===== config.mk =====
export PLATFORM = asap7
export DESIGN_NAME = uart_rx
export DESIGN_NICKNAME = d
export VERILOG_FILES = /design/src/rtl/uart_pkg.sv /design/src/rtl/sync_2ff.sv /design/src/rtl/uart_rx.sv
export SDC_FILE = /design/constraint.sdc
export NUM_CORES = 1
export LEC_CHECK = 0
export ABC_AREA = 1
export BUFFER_PORTS_ARGS = -buffer_cell BUFx2_ASAP7_75t_R
export CAP_MARGIN = 0
export CORE_ASPECT_RATIO = 0.8
export CORE_MARGIN = 1
export CORE_UTILIZATION = 30
export CORNER = WC
export DETAILED_ROUTE_END_ITERATION = 12
export SLEW_MARGIN = 20
export SYNTH_ARGS = -nofsm -noshare
export SYNTH_HDL_FRONTEND = slang
export SYNTH_SLANG_ARGS = --single-unit

===== constraint.sdc =====
# times in ps, capacitances in fF
create_clock -name clock -period 510 [get_ports clock]
set_clock_uncertainty 10 [all_clocks]
set_input_delay 102 -clock clock [delete_from_list [all_inputs] [get_ports clock]]
set_output_delay 102 -clock clock [all_outputs]
set_load 2 [all_outputs]

===== src/rtl/uart_pkg.sv =====
// Shared UART definitions: receiver state encoding, default link constants
// and a ceiling-log2 helper for sizing counters.
package uart_pkg;

    typedef enum logic [2:0] {
        IDLE,
        START,
        DATA,
        STOP,
        BREAK
    } uart_state_e;

    localparam int CLKS_PER_BIT_9600 = 5208;
    localparam int UART_DATA_BITS    = 8;

    // Never returns less than 1 so a counter always has at least one bit.
    function automatic int clog2(input int value);
        int result;
        int rem;
        result = 0;
        rem    = value - 1;
        while (rem > 0) begin
            result = result + 1;
            rem    = rem >> 1;
        end
        return (result < 1) ? 1 : result;
    endfunction

endpackage


===== src/rtl/sync_2ff.sv =====
// Two-flop synchronizer for a single asynchronous input; the reset value
// is a parameter so idle-high and idle-low lines can share it.
module sync_2ff #(
    parameter logic RESET_VAL = 1'b1
) (
    input  logic clock,
    input  logic rst,
    input  logic d_i,
    output logic q_o
);

    logic meta_q;
    logic sync_q;

    always_ff @(posedge clock) begin
        if (rst) begin
            meta_q <= RESET_VAL;
            sync_q <= RESET_VAL;
        end else begin
            meta_q <= d_i;
            sync_q <= meta_q;
        end
    end

    assign q_o = sync_q;

endmodule


===== src/rtl/uart_rx.sv =====
// 8N1-style UART receiver with self-timed mid-bit sampling from the system
// clock; delivers bytes with a one-cycle valid strobe or a framing-error pulse.
module uart_rx
    import uart_pkg::*;
#(
    parameter int CLKS_PER_BIT = CLKS_PER_BIT_9600,
    parameter int DATA_BITS    = UART_DATA_BITS
) (
    input  logic                 clock,
    input  logic                 rst,
    input  logic                 rx,
    output logic [DATA_BITS-1:0] rx_data,
    output logic                 rx_valid,
    output logic                 frame_err,
    output logic                 busy
);

    localparam int CNT_W = clog2(CLKS_PER_BIT);
    localparam int IDX_W = clog2(DATA_BITS + 1);
    localparam int HALF  = CLKS_PER_BIT / 2;

    localparam logic [CNT_W-1:0] HALF_LAST = CNT_W'(HALF - 1);
    localparam logic [CNT_W-1:0] BIT_LAST  = CNT_W'(CLKS_PER_BIT - 1);
    localparam logic [IDX_W-1:0] IDX_LAST  = IDX_W'(DATA_BITS - 1);

    logic                 rx_s;
    uart_state_e          state_q;
    logic [CNT_W-1:0]     cnt_q;
    logic [CNT_W-1:0]     cnt_d;
    logic [IDX_W-1:0]     idx_q;
    logic [IDX_W-1:0]     idx_d;
    logic [DATA_BITS-1:0] shift_q;
    logic [DATA_BITS-1:0] shift_d;
    logic [DATA_BITS-1:0] data_q;
    logic                 valid_q;
    logic                 ferr_q;
    logic                 busy_q;

    sync_2ff #(
        .RESET_VAL (1'b1)
    ) u_rx_sync (
        .clock (clock),
        .rst   (rst),
        .d_i   (rx),
        .q_o   (rx_s)
    );

    // LSB arrives first, so each new bit enters at the top and slides down.
    always_comb begin
        cnt_d   = cnt_q + CNT_W'(1);
        idx_d   = idx_q + IDX_W'(1);
        shift_d = {rx_s, shift_q[DATA_BITS-1:1]};
    end

    always_ff @(posedge clock) begin
        if (rst) begin
            state_q <= IDLE;
            cnt_q   <= '0;
            idx_q   <= '0;
            shift_q <= '0;
            data_q  <= '0;
            valid_q <= 1'b0;
            ferr_q  <= 1'b0;
            busy_q  <= 1'b0;
        end else begin
            valid_q <= 1'b0;
            ferr_q  <= 1'b0;
            case (state_q)
                IDLE: begin
                    if (!rx_s) begin
                        state_q <= START;
                        cnt_q   <= '0;
                        busy_q  <= 1'b1;
                    end
                end
                START: begin
                    if (cnt_q == HALF_LAST) begin
                        cnt_q <= '0;
                        if (!rx_s) begin
                            state_q <= DATA;
                            idx_q   <= '0;
                        end else begin
                            state_q <= IDLE;
                            busy_q  <= 1'b0;
                        end
                    end else begin
                        cnt_q <= cnt_d;
                    end
                end
                DATA: begin
                    if (cnt_q == BIT_LAST) begin
                        cnt_q   <= '0;
                        shift_q <= shift_d;
                        if (idx_q == IDX_LAST) begin
                            state_q <= STOP;
                        end else begin
                            idx_q <= idx_d;
                        end
                    end else begin
                        cnt_q <= cnt_d;
                    end
                end
                STOP: begin
                    if (cnt_q == BIT_LAST) begin
                        cnt_q <= '0;
                        if (rx_s) begin
                            data_q  <= shift_q;
                            valid_q <= 1'b1;
                            state_q <= IDLE;
                            busy_q  <= 1'b0;
                        end else begin
                            ferr_q  <= 1'b1;
                            state_q <= BREAK;
                        end
                    end else begin
                        cnt_q <= cnt_d;
                    end
                end
                BREAK: begin
                    // Hold off until the line recovers so a break cannot retrigger.
                    if (rx_s) begin
                        state_q <= IDLE;
                        busy_q  <= 1'b0;
                    end
                end
                default: begin
                    state_q <= IDLE;
                    cnt_q   <= '0;
                    busy_q  <= 1'b0;
                end
            endcase
        end
    end

    assign rx_data   = data_q;
    assign rx_valid  = valid_q;
    assign frame_err = ferr_q;
    assign busy      = busy_q;

endmodule


[Word level (Yosys, flattened, before mapping)]
Cells that the tools add are included.
W data, S select, Z words.
Storage, ports and cells
  output and inout port bits: 11
  latch bits: 0
  bits of input ports: 3
  memories: 0
  bits in registers: 41
  memory bits (read-only): 0
  RAM bits: 0
  word-level logic and storage cells: 66
Operators by class
  reduce and logical (&&, ||, !) cells: 10
  mux-type cells: 25
  multiply operators: 0
  eq/ne operators: 15
  bitwise logic cells: 4
  div/mod/pow operators: 0
  magnitude comparators: 0
  shifts and indexed selects: 0
  add/sub/neg operators: 2
Operators with widths (number)
  $pmux W13 S4: 1
  $mux W13: 3
  $mux W3: 7
  $mux W4: 4
  $pmux W3 S5: 1
  $ne A2 B2 Y1 const B: 7
  $add A13 B1 Y13 const B: 1
  $eq A13 B12 Y1 const B: 1
  $eq A13 B13 Y1 const B: 1
  $pmux W4 S2: 1
  $eq A3 B2 Y1 const B: 2
  $mux W1: 6
  $reduce_and A6 Y1: 1
  $pmux W1 S5: 1
  $reduce_and A5 Y1: 1
  $add A4 B1 Y4 const B: 1
  $eq A4 B3 Y1 const B: 1
  $not A1 Y1: 4
  $reduce_and A2 Y1: 2
  $reduce_and A4 Y1: 1
  $eq A3 B1 Y1 const B: 1
  $eq A3 B3 Y1 const B: 1
  $logic_not A3 Y1: 1
  $reduce_and A3 Y1: 1
  other kinds (5): 5

[Depth between registers and ports, before layout]
Gate-level depths: netlist (run 1).
  depth after elaboration: 4
  gate-level depth with buffers: 9

[Hierarchy]
Synthesis (run 1) repeated with hierarchy kept, for this count alone.
Unflattened totals
  cells, all modules: 307
  area, all modules: 37.879 µm²
By module, submodules not included
  uart_rx: area each 36.858 µm², cells an instance 300, times used 1
  sync_2ff: area each 1.021 µm², cells an instance 7, times used 1

[Worst setup path before layout (run 1)]
Ideal clock, no wire load.
  path type: reg-to-reg
  from: reg cnt_q[0]
  to: reg cnt_q[10]
  buffers on the path: 0
  period minus slack after synthesis: 420.1 ps
  stages on the path, launching flop included: 8
  data required time: 472.5 ps
  setup time: 27.5 ps
  arrival: 382.6 ps
  path slack: 89.9 ps
  cell sequence: DFFHQNx1 NOR2x2 NAND2x2 NOR2x2 AND2x4 OAI21x1 AO21x1 AND2x4
Between the ends
  word-level cells in the longest chain between the ends: 3
  elaborated cells on any way between the ends: 6
  classes of those cells: add/sub (1); eq/ne (2); mux (3)
RTL lines
  start, declared: RTL line uart_rx.sv:28  | logic [CNT_W-1:0] cnt_q;
  start signal, assigned: RTL line uart_rx.sv:87  | cnt_q <= cnt_d;
  start signal, assigned: RTL line uart_rx.sv:100  | cnt_q <= cnt_d;
  start signal, assigned: RTL line uart_rx.sv:116  | cnt_q <= cnt_d;
  $add A13 B1 Y13 (tied with other cells): RTL line uart_rx.sv:50  | cnt_d = cnt_q + CNT_W'(1);
  $mux W13, on equally long branches: RTL line uart_rx.sv:77, uart_rx.sv:91, uart_rx.sv:104
  $pmux W13 S4 *: RTL line uart_rx.sv:68  | case (state_q)
Every way passes the cells marked *; elsewhere a longest branch is shown, timed or not.
A chain may end at the register's enable or synchronous reset.

[Worst setup path after layout (run 1)]
  from: reg cnt_q[0]
  to: reg cnt_q[2]
Same word-level chain as after synthesis.

==> implementation parameters, run 1 <==
Parameter                              Value

Worst setup path
  Critical path required time ... 565 ps
  Ordered list of cells on the worst path ... NOR2x2 -> NAND2x2 -> NOR2x2 -> AND2x4 -> OAI21x1 -> AO21x1 -> AND2x4
  Crit path launch type ... flip-flop
  Crit path arrival time ... 514 ps
  Kind of capture point of the worst setup path ... flip-flop
  Buffering stage count on the worst path with inverters included ... 0
  Crit-path max FO ... 9
  Slowest stage delay, CP ... 111 ps
  Critical-path top delay cell ... DFFHQNx1_ASAP7_75t_R
  Kind of critical path ... flip-flop to flip-flop
  Top cell family by delay on the critical path ... simple AND/OR/NAND/NOR gates

Synthesis
  Sequential element share of the synthesized area ... 33.9%
  Area contributors post-synth ... DFFHQNx1_ASAP7_75t_R, AOI21x1_ASAP7_75t_R, NAND2x1_ASAP7_75t_R, AO21x1_ASAP7_75t_R, NAND3x1_ASAP7_75t_R
  Cell type contributing the most total cell area after synthesis ... DFFHQNx1_ASAP7_75t_R
  Synth top area share ... 33.9%
  Primary flip-flop cell chosen by synthesis mapping ... DFFHQNx1_ASAP7_75t_R
  Unique masters post-synth ... 29
  Ys async rst share ... 0%
  Post-Synthesis Mean Instance Area ... 0.125 µm²
  Yosys warning total ... 1
  Net Count, Synth ... 285
  Number of instances in the synthesized netlist ... between 200 and 300
  Count of state elements after synthesis ... 41
  Post-Syn Area ... 35.3 µm²

Floorplanning
  Vertical die dimension ... 11.7 µm
  Die Footprint ... between 150 and 200 µm²
  Horizontal extent of the die ... 14.1 µm
  Placement row count ... 35
  Placeable core area ... approximately 110 µm²
  Ports ... 14
  Initial core utilization ... 30.9%

Pwr
  Static leakage ... 482 nW
  Pwr Density ... 4200 nW/µm²
  Maximum ir drop on the vdd rail ... between 0.001 and 0.0015 V

Drt
  Via count normalized by instance count ... 6.13
  Routed via count ... roughly 2.3k
  Routed wire length per instance ... ~1.6 µm
  Final routed wirelength across all metal layers ... 572 µm
  Antenna Nets Post-Route ... 0
  1st-pass router iterations ... 2
  Post-route DRC violation count ... 0
  First-iteration detailed-routing DRC count ... 42

Cells and area
  Nets@finish ... 300
  Non-Filler Instances ... 368
  Share of final-layout standard cells stronger than drive strength 1 ... approximately 21%
  Layout Cell Area excl Fill ... 38.9 µm²
  Area Growth Syn to Fin ... 10.3%
  Ant diodes ... 0

CTS
  Clock tree root driver cell ... BUFx4_ASAP7_75t_R
  Post-CTS Setup Repair Bufs ... 0
  H-tree lvl count ... 2
  Clock sinks ... 41
  Count of hold-fix buffers inserted at cts ... 0
  CTS Buf Count ... 5
  Clock tree from TritonCTS ... built
  Cells resized by post-CTS repair ... 0
  Clock latency on the worst-skew pair ... ~83 ps
  Buffer levels on the longest clock path ... 2
  Clock transition at the register clock pins on the worst setup and hold paths after CTS ... 38 ps

Global routing
  Global routing usage summed across all routing layers ... 4.51%
  Largest net degree at the start of global routing ... 23
  Wire length of the first global-routing pass ... between 900 and 1000 µm
  Total congestion overflow ... 0
  Vias in the first global route ... 2111

Status
  Run status ... complete, no violations

Place
  GP Congestion ... 0.542
  Area of placed instances ... 37.8 µm²
  Post-Place Cells ... 360
  Post-DP HPWL ... between 400 and 500 µm
  # port buffers ... 13

Worst hold path
  Kind of path behind the tightest hold check ... primary input to flip-flop

STA
  Rel. slew slack ... 50.1%
  Slew Viols, Final ... 0
  Setup TNS ... 0 ps
  Final Setup Violations ... 0
  Unrepaired setup endpoints after global routing ... no
  Period Utilization, post-route ... 90.0%
  Tmin final ... around 460 ps
  Number of hold violations in the final report ... 0
  Peak Freq ... ~2.2 GHz
  Actual slew at the worst max-slew pin ... 160 ps

Run
  Max-capacitance violation count ... 0
cell usage in the layout (no fill, tap or decap), types with 4 or more instances in the layout:
master                count
DFFHQNx1_ASAP7_75t_R     41
NAND2x1_ASAP7_75t_R      36
AOI21x1_ASAP7_75t_R      36
INVx1_ASAP7_75t_R        34
AO21x1_ASAP7_75t_R       32
BUFx2_ASAP7_75t_R        18
NOR2x1_ASAP7_75t_R       16
NAND3x1_ASAP7_75t_R      11
OAI21x1_ASAP7_75t_R      11
AND3x1_ASAP7_75t_R       10
AND2x2_ASAP7_75t_R        7
INVx2_ASAP7_75t_R         5
BUFx4_ASAP7_75t_R         5
AND2x4_ASAP7_75t_R        4
OA21x2_ASAP7_75t_R        4
NOR3x1_ASAP7_75t_R        4
metal layers:
metal	share of wire, %	routed length, µm	up-vias	global-route usage (%)
M7	0	0	-	0
M6	0	0	0	0
M5	1.4	8	0	1.15
M4	6.6	38	11	1.68
M3	45	255	63	7.91
M2	47	270	1240	11.4
M1	-	-	942	-
cell usage after synthesis, types with 4 or more instances:
cell / instances
BUFx2_ASAP7_75t_R: 8
AND2x2_ASAP7_75t_R: 7
DFFHQNx1_ASAP7_75t_R: 41
AOI21x1_ASAP7_75t_R: 36
NOR3x1_ASAP7_75t_R: 4
INVx1_ASAP7_75t_R: 34
AND3x1_ASAP7_75t_R: 10
NOR2x1_ASAP7_75t_R: 16
AO21x1_ASAP7_75t_R: 32
NAND3x1_ASAP7_75t_R: 11
AND2x4_ASAP7_75t_R: 4
NAND2x1_ASAP7_75t_R: 36
INVx2_ASAP7_75t_R: 5
OA21x2_ASAP7_75t_R: 4
OAI21x1_ASAP7_75t_R: 11
metrics by stage:
step	setup WS, ps	util [%]	hold WS, ps	total power [W]
floorplan	89.9	-	57.4	0.000104
global placement	66.0	33.0	61.5	0.000108
detailed placement	56.0	33.0	59.6	0.000108
CTS	54.3	34.0	39.9	0.000165
global route	37.4	34.0	38.4	0.000169
finish	50.8	34.0	42.3	0.000163
area by class of cell:
| class | count | area [µm²] |
|---|---|---|
| fill | 528 | 75.4 |
| multi-input combinational | 189 | 20.4 |
| sequential | 41 | 12.0 |
| tap | 70 | 2.04 |
| inverter | 41 | 1.92 |
| timing repair buffer | 19 | 1.46 |
| clock buffer | 7 | 1.06 |
| clock inverter | 1 | 0.0729 |
where the power goes:
part	leakage (nW)	internal, W	total (W)	switching (W)
Clock	21.1	0.0000327	0.0000590	0.0000263
Sequential	105	0.0000765	0.0000784	0.00000177
Combinational	356	0.00000946	0.0000260	0.0000162
flip-flops by register name, summed over array words and instances, names as in the netlist:
signal	cells
u_rx_sync.q_o	1
shift_q	8
u_rx_sync.meta_q	1
idx_q	4
cnt_q	13
busy	1
state_q	3
rx_valid	1
rx_data	8
frame_err	1
worst paths after layout:
| kind | start | end | slack [ps] | cells after the start |
|---|---|---|---|---|
| max | cnt_q[0] | cnt_q[2] | 51 | 7 |
| min | rx | u_rx_sync.meta_q | 42 | 2 |
| max reg2reg | cnt_q[0] | cnt_q[2] | 51 | 7 |
| min reg2reg | u_rx_sync.meta_q | u_rx_sync.q_o | 63 | 1 |
logic make-up after synthesis:
| logic type | Yosys count | synth area share, % |
|---|---|---|
| and+or+nand+nor | 100 | 30.5 |
| AOI/OAI and AO/OA | 86 | 26.0 |
| buffers and inverters | 52 | 8.27 |
| DFF | 41 | 33.9 |
| xor gates and xnor gates | 3 | 1.36 |
Power figures use the tool's default switching activity.
==> run 2, diff against run 1 <==
SKIP_CTS_REPAIR_TIMING = 1   (was default)
SYNTH_HIERARCHICAL = 1   (was default)
SYNTH_MINIMUM_KEEP_SIZE = 0   (was default)
==> implementation parameters, run 2 <==
Parameter                              Value

Worst setup path
  Crit path launch type ... flip-flop
  Kind of capture point of the worst setup path ... flip-flop
  Critical path required time ... 562 ps
  Crit path arrival time ... 498 ps
  Kind of critical path ... flip-flop to flip-flop
  Crit-path max FO ... 17

STA
  Slew Viols, Final ... 0
  Peak Freq ... 2.24 GHz
  Final Setup Violations ... 0
  Tmin final ... 447 ps
  Final-layout worst hold slack ... between 30 and 40 ps
  Setup TNS ... 0 ps
  Rel. slew slack ... between 40% and 50%
  Period Utilization, post-route ... 87.6%
  Number of hold violations in the final report ... 0
  Unrepaired setup endpoints after global routing ... no
  Actual slew at the worst max-slew pin ... approximately 170 ps

Cells and area
  Non-Filler Instances ... 391
  Top reg by flops ... cnt_q
  Ant diodes ... 0
  Most common library cell in the layout ignoring fill and taps ... NAND2x1_ASAP7_75t_R
  Nets@finish ... 321
  Max FFs per register ... 13
  Leading cell types in the layout, fill and taps excluded ... NAND2x1_ASAP7_75t_R, INVx1_ASAP7_75t_R, DFFHQNx1_ASAP7_75t_R
  Number of fill cells in the layout ... 562
  Share of final-layout standard cells stronger than drive strength 1 ... 18.5%
  Area Growth Syn to Fin ... 6.85%

Worst hold path
  Kind of path behind the tightest hold check ... primary input to flip-flop

Global routing
  Wire length of the first global-routing pass ... 982 µm
  Global routing usage summed across all routing layers ... 4.31%
  Total congestion overflow ... 0
  Vias in the first global route ... approximately 2.1k
  Largest net degree at the start of global routing ... 22

Synthesis
  Sequential element share of the synthesized area ... 31.6%
  Number of instances in the synthesized netlist ... 307
  Cell with the most instances after synthesis ... NAND2x1_ASAP7_75t_R
  Primary flip-flop cell chosen by synthesis mapping ... DFFHQNx1_ASAP7_75t_R
  Count of state elements after synthesis ... 41
  Area contributors post-synth ... DFFHQNx1_ASAP7_75t_R, NAND2x1_ASAP7_75t_R, AOI21x1_ASAP7_75t_R, OAI21x1_ASAP7_75t_R, NOR2x1_ASAP7_75t_R
  Ys async rst share ... 0%
  Commonest cells in the netlist ... NAND2x1_ASAP7_75t_R, INVx1_ASAP7_75t_R, DFFHQNx1_ASAP7_75t_R
  Post-Synthesis Mean Instance Area ... 0.123 µm²
  Synth top area share ... 31.6%
  Unique masters post-synth ... 28
  Cell type contributing the most total cell area after synthesis ... DFFHQNx1_ASAP7_75t_R
  Post-Syn Area ... ~38 µm²
  Yosys warning total ... 33
  Net Count, Synth ... 310

Place
  Post-DP HPWL ... 453 µm
  Post-Place Cells ... 383
  # port buffers ... 13
  GP Congestion ... about 0.54

CTS
  Clock transition at the register clock pins on the worst setup and hold paths after CTS ... 41 ps
  H-tree lvl count ... 2
  Buffer levels on the longest clock path ... 2
  Clock latency on the worst-skew pair ... 84 ps
  CTS Buf Count ... 5
  Clock tree from TritonCTS ... built
  Clock tree root driver cell ... BUFx4_ASAP7_75t_R
  Clock sinks ... 41

Floorplanning
  Vertical die dimension ... 12.1 µm
  Initial core utilization ... 31.1%
  Placeable core area ... 122 µm²
  Placement row count ... 36
  Horizontal extent of the die ... 14.6 µm
  Die Footprint ... 175 µm²
  Ports ... 14

Drt
  Final routed wirelength across all metal layers ... around 590 µm
  1st-pass router iterations ... 3
  Antenna Nets Post-Route ... 0
  Routed length on M4 ... 38 µm
  First-iteration detailed-routing DRC count ... 23
  Routed via count ... 2285
  Via count normalized by instance count ... 5.84
  Routed wire length per instance ... ~1.5 µm
  Sum of routed wire segments on M2 ... 301 µm
  Detail Route M3 WL ... 237 µm
  Post-route DRC violation count ... 0

Run
  Max-capacitance violation count ... 0

Pwr
  Maximum ir drop on the vdd rail ... about 0.0010 V
  Pwr Density ... 3300 nW/µm²
  Static leakage ... 472 nW

Status
  Run status ... complete, no violations
## run 2: cell types whose count changed after synthesis, sizes merged, moves of 3 or more
cell / change
AND2: -5
AO21: -15
AOI21: -3
INV: +10
NAND2: +13
NOR2: +14
OAI21: +11
## run 2: critical path, stage by stage (launching register included)
cell	delay [ps]
DFFHQNx1_ASAP7_75t_R	111
INVx2_ASAP7_75t_R	38
NAND2x1_ASAP7_75t_R	38
NOR3x2_ASAP7_75t_R	40
NAND2x2_ASAP7_75t_R	40
INVx4_ASAP7_75t_R	18
NAND2x2_ASAP7_75t_R	65
OAI21x1_ASAP7_75t_R	34
AOI21x1_ASAP7_75t_R	25
## run 2: worst paths after layout
check | from | to | slack, ps | depth (start not counted)
max | cnt_q[12] | rx_data[5] | 63 | 8
min | rx | u_rx_sync/meta_q | 37 | 3
max reg2reg | cnt_q[12] | rx_data[5] | 63 | 8
min reg2reg | u_rx_sync/meta_q | u_rx_sync/q_o | 64 | 1
## run 2: logic make-up after synthesis
logic type,after synthesis,share of synthesized area [%]
flip-flops,41,31.6
XOR/XNOR,2,0.847
AO/OA/AOI/OAI,80,23.5
AND/OR/NAND/NOR,120,33.8
buffers and inverters,64,10.4
## run 2: cell type report
type                       count  area, µm²  share of cell area [%]
clock buffer                   5      0.510                    1.26
timing repair buffer          17       1.24                    3.06
multi-input combinational    202       22.0                    54.4
clock inverter                 3      0.262                   0.648
inverter                      51       2.41                    5.94
tap                           72       2.10                    5.19
sequential                    41       12.0                    29.5
## run 2: layer usage
| metal | vias up | share of wire (%) | global-route usage (%) |
|---|---|---|---|
| M6 | 0 | 0 | 0 |
| M1 | 990 | - | - |
| M3 | 63 | 41 | 6.89 |
| M7 | - | 0 | 0 |
| M4 | 13 | 6.5 | 1.61 |
| M5 | 0 | 1.2 | 0.912 |
| M2 | 1219 | 51 | 11.9 |
## run 2: power by group
| part | switching (W) | internal [W] | leakage (nW) |
|---|---|---|---|
| clock network | 0.0000276 | 0.0000164 | 12.5 |
| logic | 0.00000876 | 0.00000452 | 355 |
| registers | 0.000000675 | 0.0000753 | 105 |
## run 2: through the flow
| stage | setup WS, ps | area [µm²] | total power [W] | utilization (%) |
|---|---|---|---|---|
| 3_3_place_gp | 73.2 | 39.7 | 0.0000930 | 32.6 |
| 5_1_grt | 37.7 | 40.5 | 0.000138 | 33.2 |
| 6_report | 63.2 | 40.5 | 0.000134 | 33.2 |
| 3_5_place_dp | 68.5 | 39.7 | 0.0000931 | 32.6 |
| 4_1_cts | 61.3 | 40.5 | 0.000135 | 33.2 |
| 2_1_floorplan | 103 | 37.9 | 0.0000916 | - |
==> run 3, diff against run 2 <==
ABC_AREA = default   (was 1)
==> implementation parameters, run 3 <==
Parameter                              Value

Floorplanning
  Initial core utilization ... 30.9%
  Placeable core area ... 114 µm²
  Horizontal extent of the die ... 14.1 µm
  Die Footprint ... 165 µm²
  Vertical die dimension ... 11.7 µm
  Ports ... 14
  Placement row count ... 35

STA
  Number of hold violations in the final report ... 0
  Period Utilization, post-route ... 91.9%
  Final Setup Violations ... 0
  Tmin final ... 468 ps
  Rel. slew slack ... 32.0%
  Peak Freq ... between 2 and 2.5 GHz
  Unrepaired setup endpoints after global routing ... no
  Setup slack of the critical path after layout ... around 42 ps
  Actual slew at the worst max-slew pin ... 218 ps
  Slew Viols, Final ... 0
  Setup TNS ... 0 ps

Synthesis
  Cell type contributing the most total cell area after synthesis ... DFFHQNx1_ASAP7_75t_R
  Count of state elements after synthesis ... ~40
  Ys async rst share ... 0%
  Synth top area share ... approximately 34%
  Yosys warning total ... 33
  Sequential element share of the synthesized area ... 34.0%
  Number of instances in the synthesized netlist ... 282
  Post-Syn Area ... 35.1 µm²
  Area contributors post-synth ... DFFHQNx1_ASAP7_75t_R, OA211x2_ASAP7_75t_R, NAND2x1_ASAP7_75t_R, OA21x2_ASAP7_75t_R, AND3x1_ASAP7_75t_R
  Unique masters post-synth ... 33
  Commonest cells in the netlist ... DFFHQNx1_ASAP7_75t_R, INVx1_ASAP7_75t_R, BUFx2_ASAP7_75t_R
  Post-Synthesis Mean Instance Area ... approximately 0.12 µm²
  Primary flip-flop cell chosen by synthesis mapping ... DFFHQNx1_ASAP7_75t_R
  Net Count, Synth ... 285
  Cell with the most instances after synthesis ... DFFHQNx1_ASAP7_75t_R

CTS
  Clock sinks ... between 40 and 50
  H-tree lvl count ... 2
  Buffer levels on the longest clock path ... 2
  Clock latency on the worst-skew pair ... between 80 and 90 ps
  Clock transition at the register clock pins on the worst setup and hold paths after CTS ... 39 ps
  Clock tree from TritonCTS ... built
  CTS Buf Count ... 5
  Clock tree root driver cell ... BUFx4_ASAP7_75t_R

Pwr
  Combinational Power Share ... ~6.7%
  Net switching power ... roughly 0.000032 W
  PnR Total Power ... around 0.00013 W
  Pwr Density ... 3560 nW/µm²
  Sw Ratio ... 24.0%
  Internal Power ... about 0.0001 W
  Static leakage ... 497 nW
  Seq pwr share ... 57.3%
  Portion of total power attributed to the clock network ... 36.0%
  Maximum ir drop on the vdd rail ... roughly 0.0011 V

Cells and area
  Leading cell types in the layout, fill and taps excluded ... DFFHQNx1_ASAP7_75t_R, INVx1_ASAP7_75t_R, BUFx2_ASAP7_75t_R
  Post-layout util ... about 33%
  Area Growth Syn to Fin ... 5.52%
  Share of final-layout standard cells stronger than drive strength 1 ... a little under two fifths
  Nets@finish ... 290
  Top reg by flops ... cnt_q
  Ant diodes ... 0
  Max FFs per register ... 13
  Most common library cell in the layout ignoring fill and taps ... DFFHQNx1_ASAP7_75t_R

Global routing
  Largest net degree at the start of global routing ... 24
  Vias in the first global route ... 2152
  Global routing usage summed across all routing layers ... 4.51%
  Total congestion overflow ... 0
  Wire length of the first global-routing pass ... ~1000 µm

Worst hold path
  Kind of path behind the tightest hold check ... primary input to flip-flop
  End point of the most critical hold path ... u_rx_sync/meta_q
  Hold depth ... 2
  Hold wc startpoint ... rx

Drt
  Antenna Nets Post-Route ... 0
  Routed via count ... 2354
  Routed wire length per instance ... between 1.5 and 2 µm
  1st-pass router iterations ... 4
  Post-route DRC violation count ... 0
  First-iteration detailed-routing DRC count ... 26
  Via count normalized by instance count ... 6.58
  Final routed wirelength across all metal layers ... 585 µm

Worst setup path
  Setup slack of the worst register-to-register path ... 42 ps
  Critical path required time ... roughly 560 ps
  Worst flop-to-flop path startpoint ... cnt_q[11]
  Top cell family by delay on the critical path ... simple AND/OR/NAND/NOR gates
  Most Frequent Cell on Critical Path ... OR5x1_ASAP7_75t_R
  Worst r2r path cells ... 6
  Critical-path top delay cell ... OR5x1_ASAP7_75t_R
  Buffering stage count on the worst path with inverters included ... 2
  Kind of capture point of the worst setup path ... flip-flop
  Crit-path max FO ... 17
  Worst r2r dst ... shift_q[2]
  Crit path launch type ... flip-flop
  Ordered list of cells on the worst path ... INVx1 -> OR5x1 -> OR5x1 -> BUFx2 -> NAND2x1 -> OA211x2
  Critical Path Source ... cnt_q[11]
  Slowest stage delay, CP ... between 100 and 150 ps
  Kind of critical path ... flip-flop to flip-flop
  Crit path arrival time ... 519 ps

Place
  # port buffers ... 13
  Pre-CTS setup slack ... 45.1 ps
  Post-DP HPWL ... 418 µm
  GP Congestion ... 0.525

Run
  Max-capacitance violation count ... 0

Status
  Run status ... complete, no violations
-- run 3: routing by layer --
metal	part of all wire [%]	routed length, µm	up-vias	GRT usage (%)
M2	47	274	1275	11.6
M7	0	0	-	0
M6	0	0	0	0
M4	7.4	43	11	1.27
M3	44	256	106	8.00
M1	-	-	962	-
M5	1.7	10	0	1.15
-- run 3: how the worst max path moves through the flow --
stage            endpoint  cells past startpoint
2_1_floorplan  shift_q[7]                      9
4_1_cts        shift_q[0]                      6
3_3_place_gp   shift_q[4]                      6
3_5_place_dp   shift_q[2]                      6
5_1_grt        shift_q[3]                      6
6_report       shift_q[2]                      6
-- run 3: area by class of cell --
| cell class | instances | area (µm²) |
|---|---|---|
| multi-input cells | 169 | 18.1 |
| clock buffers | 6 | 0.714 |
| repair buffers | 32 | 2.41 |
| fillers | 527 | 76.7 |
| inverters | 38 | 1.68 |
| flip-flops and latches | 41 | 12.0 |
| clock inverters | 2 | 0.146 |
| well taps | 70 | 2.04 |
-- run 3: through the flow --
step / instance area, µm² / instances / hold slack, ps
finish: 37.1 / 358 / 47.0
global route: 37.1 / 358 / 43.4
CTS: 37.1 / 358 / 45.7
detailed placement: 36.2 / 350 / 66.2
global placement: 36.2 / 350 / 64.4
floorplan: 35.1 / 282 / 63.3
-- run 3: worst register-to-register path: cells and delay by family (launching register included) --
family | cells | stage delay [ps]
buf+inv | 2 | 89
flops | 1 | 87
simple gates | 3 | 219
compound gates | 1 | 43
-- run 3: power by group through the flow --
stage	clock network (W)	registers, W	logic (W)
3_3_place_gp	0	0.0000788	0.00000888
3_5_place_dp	0	0.0000788	0.00000886
4_1_cts	0.0000484	0.0000757	0.00000890
5_1_grt	0.0000500	0.0000757	0.00000937
2_1_floorplan	0	0.0000787	0.00000744
6_report	0.0000475	0.0000757	0.00000888
-- run 3: logic make-up after synthesis --
logic type	after synthesis	share of synthesized area, %
buf+inv	72	14.4
compound gates	59	21.6
xor+xnor	1	0.457
flops	41	34.0
simple gates	109	29.6
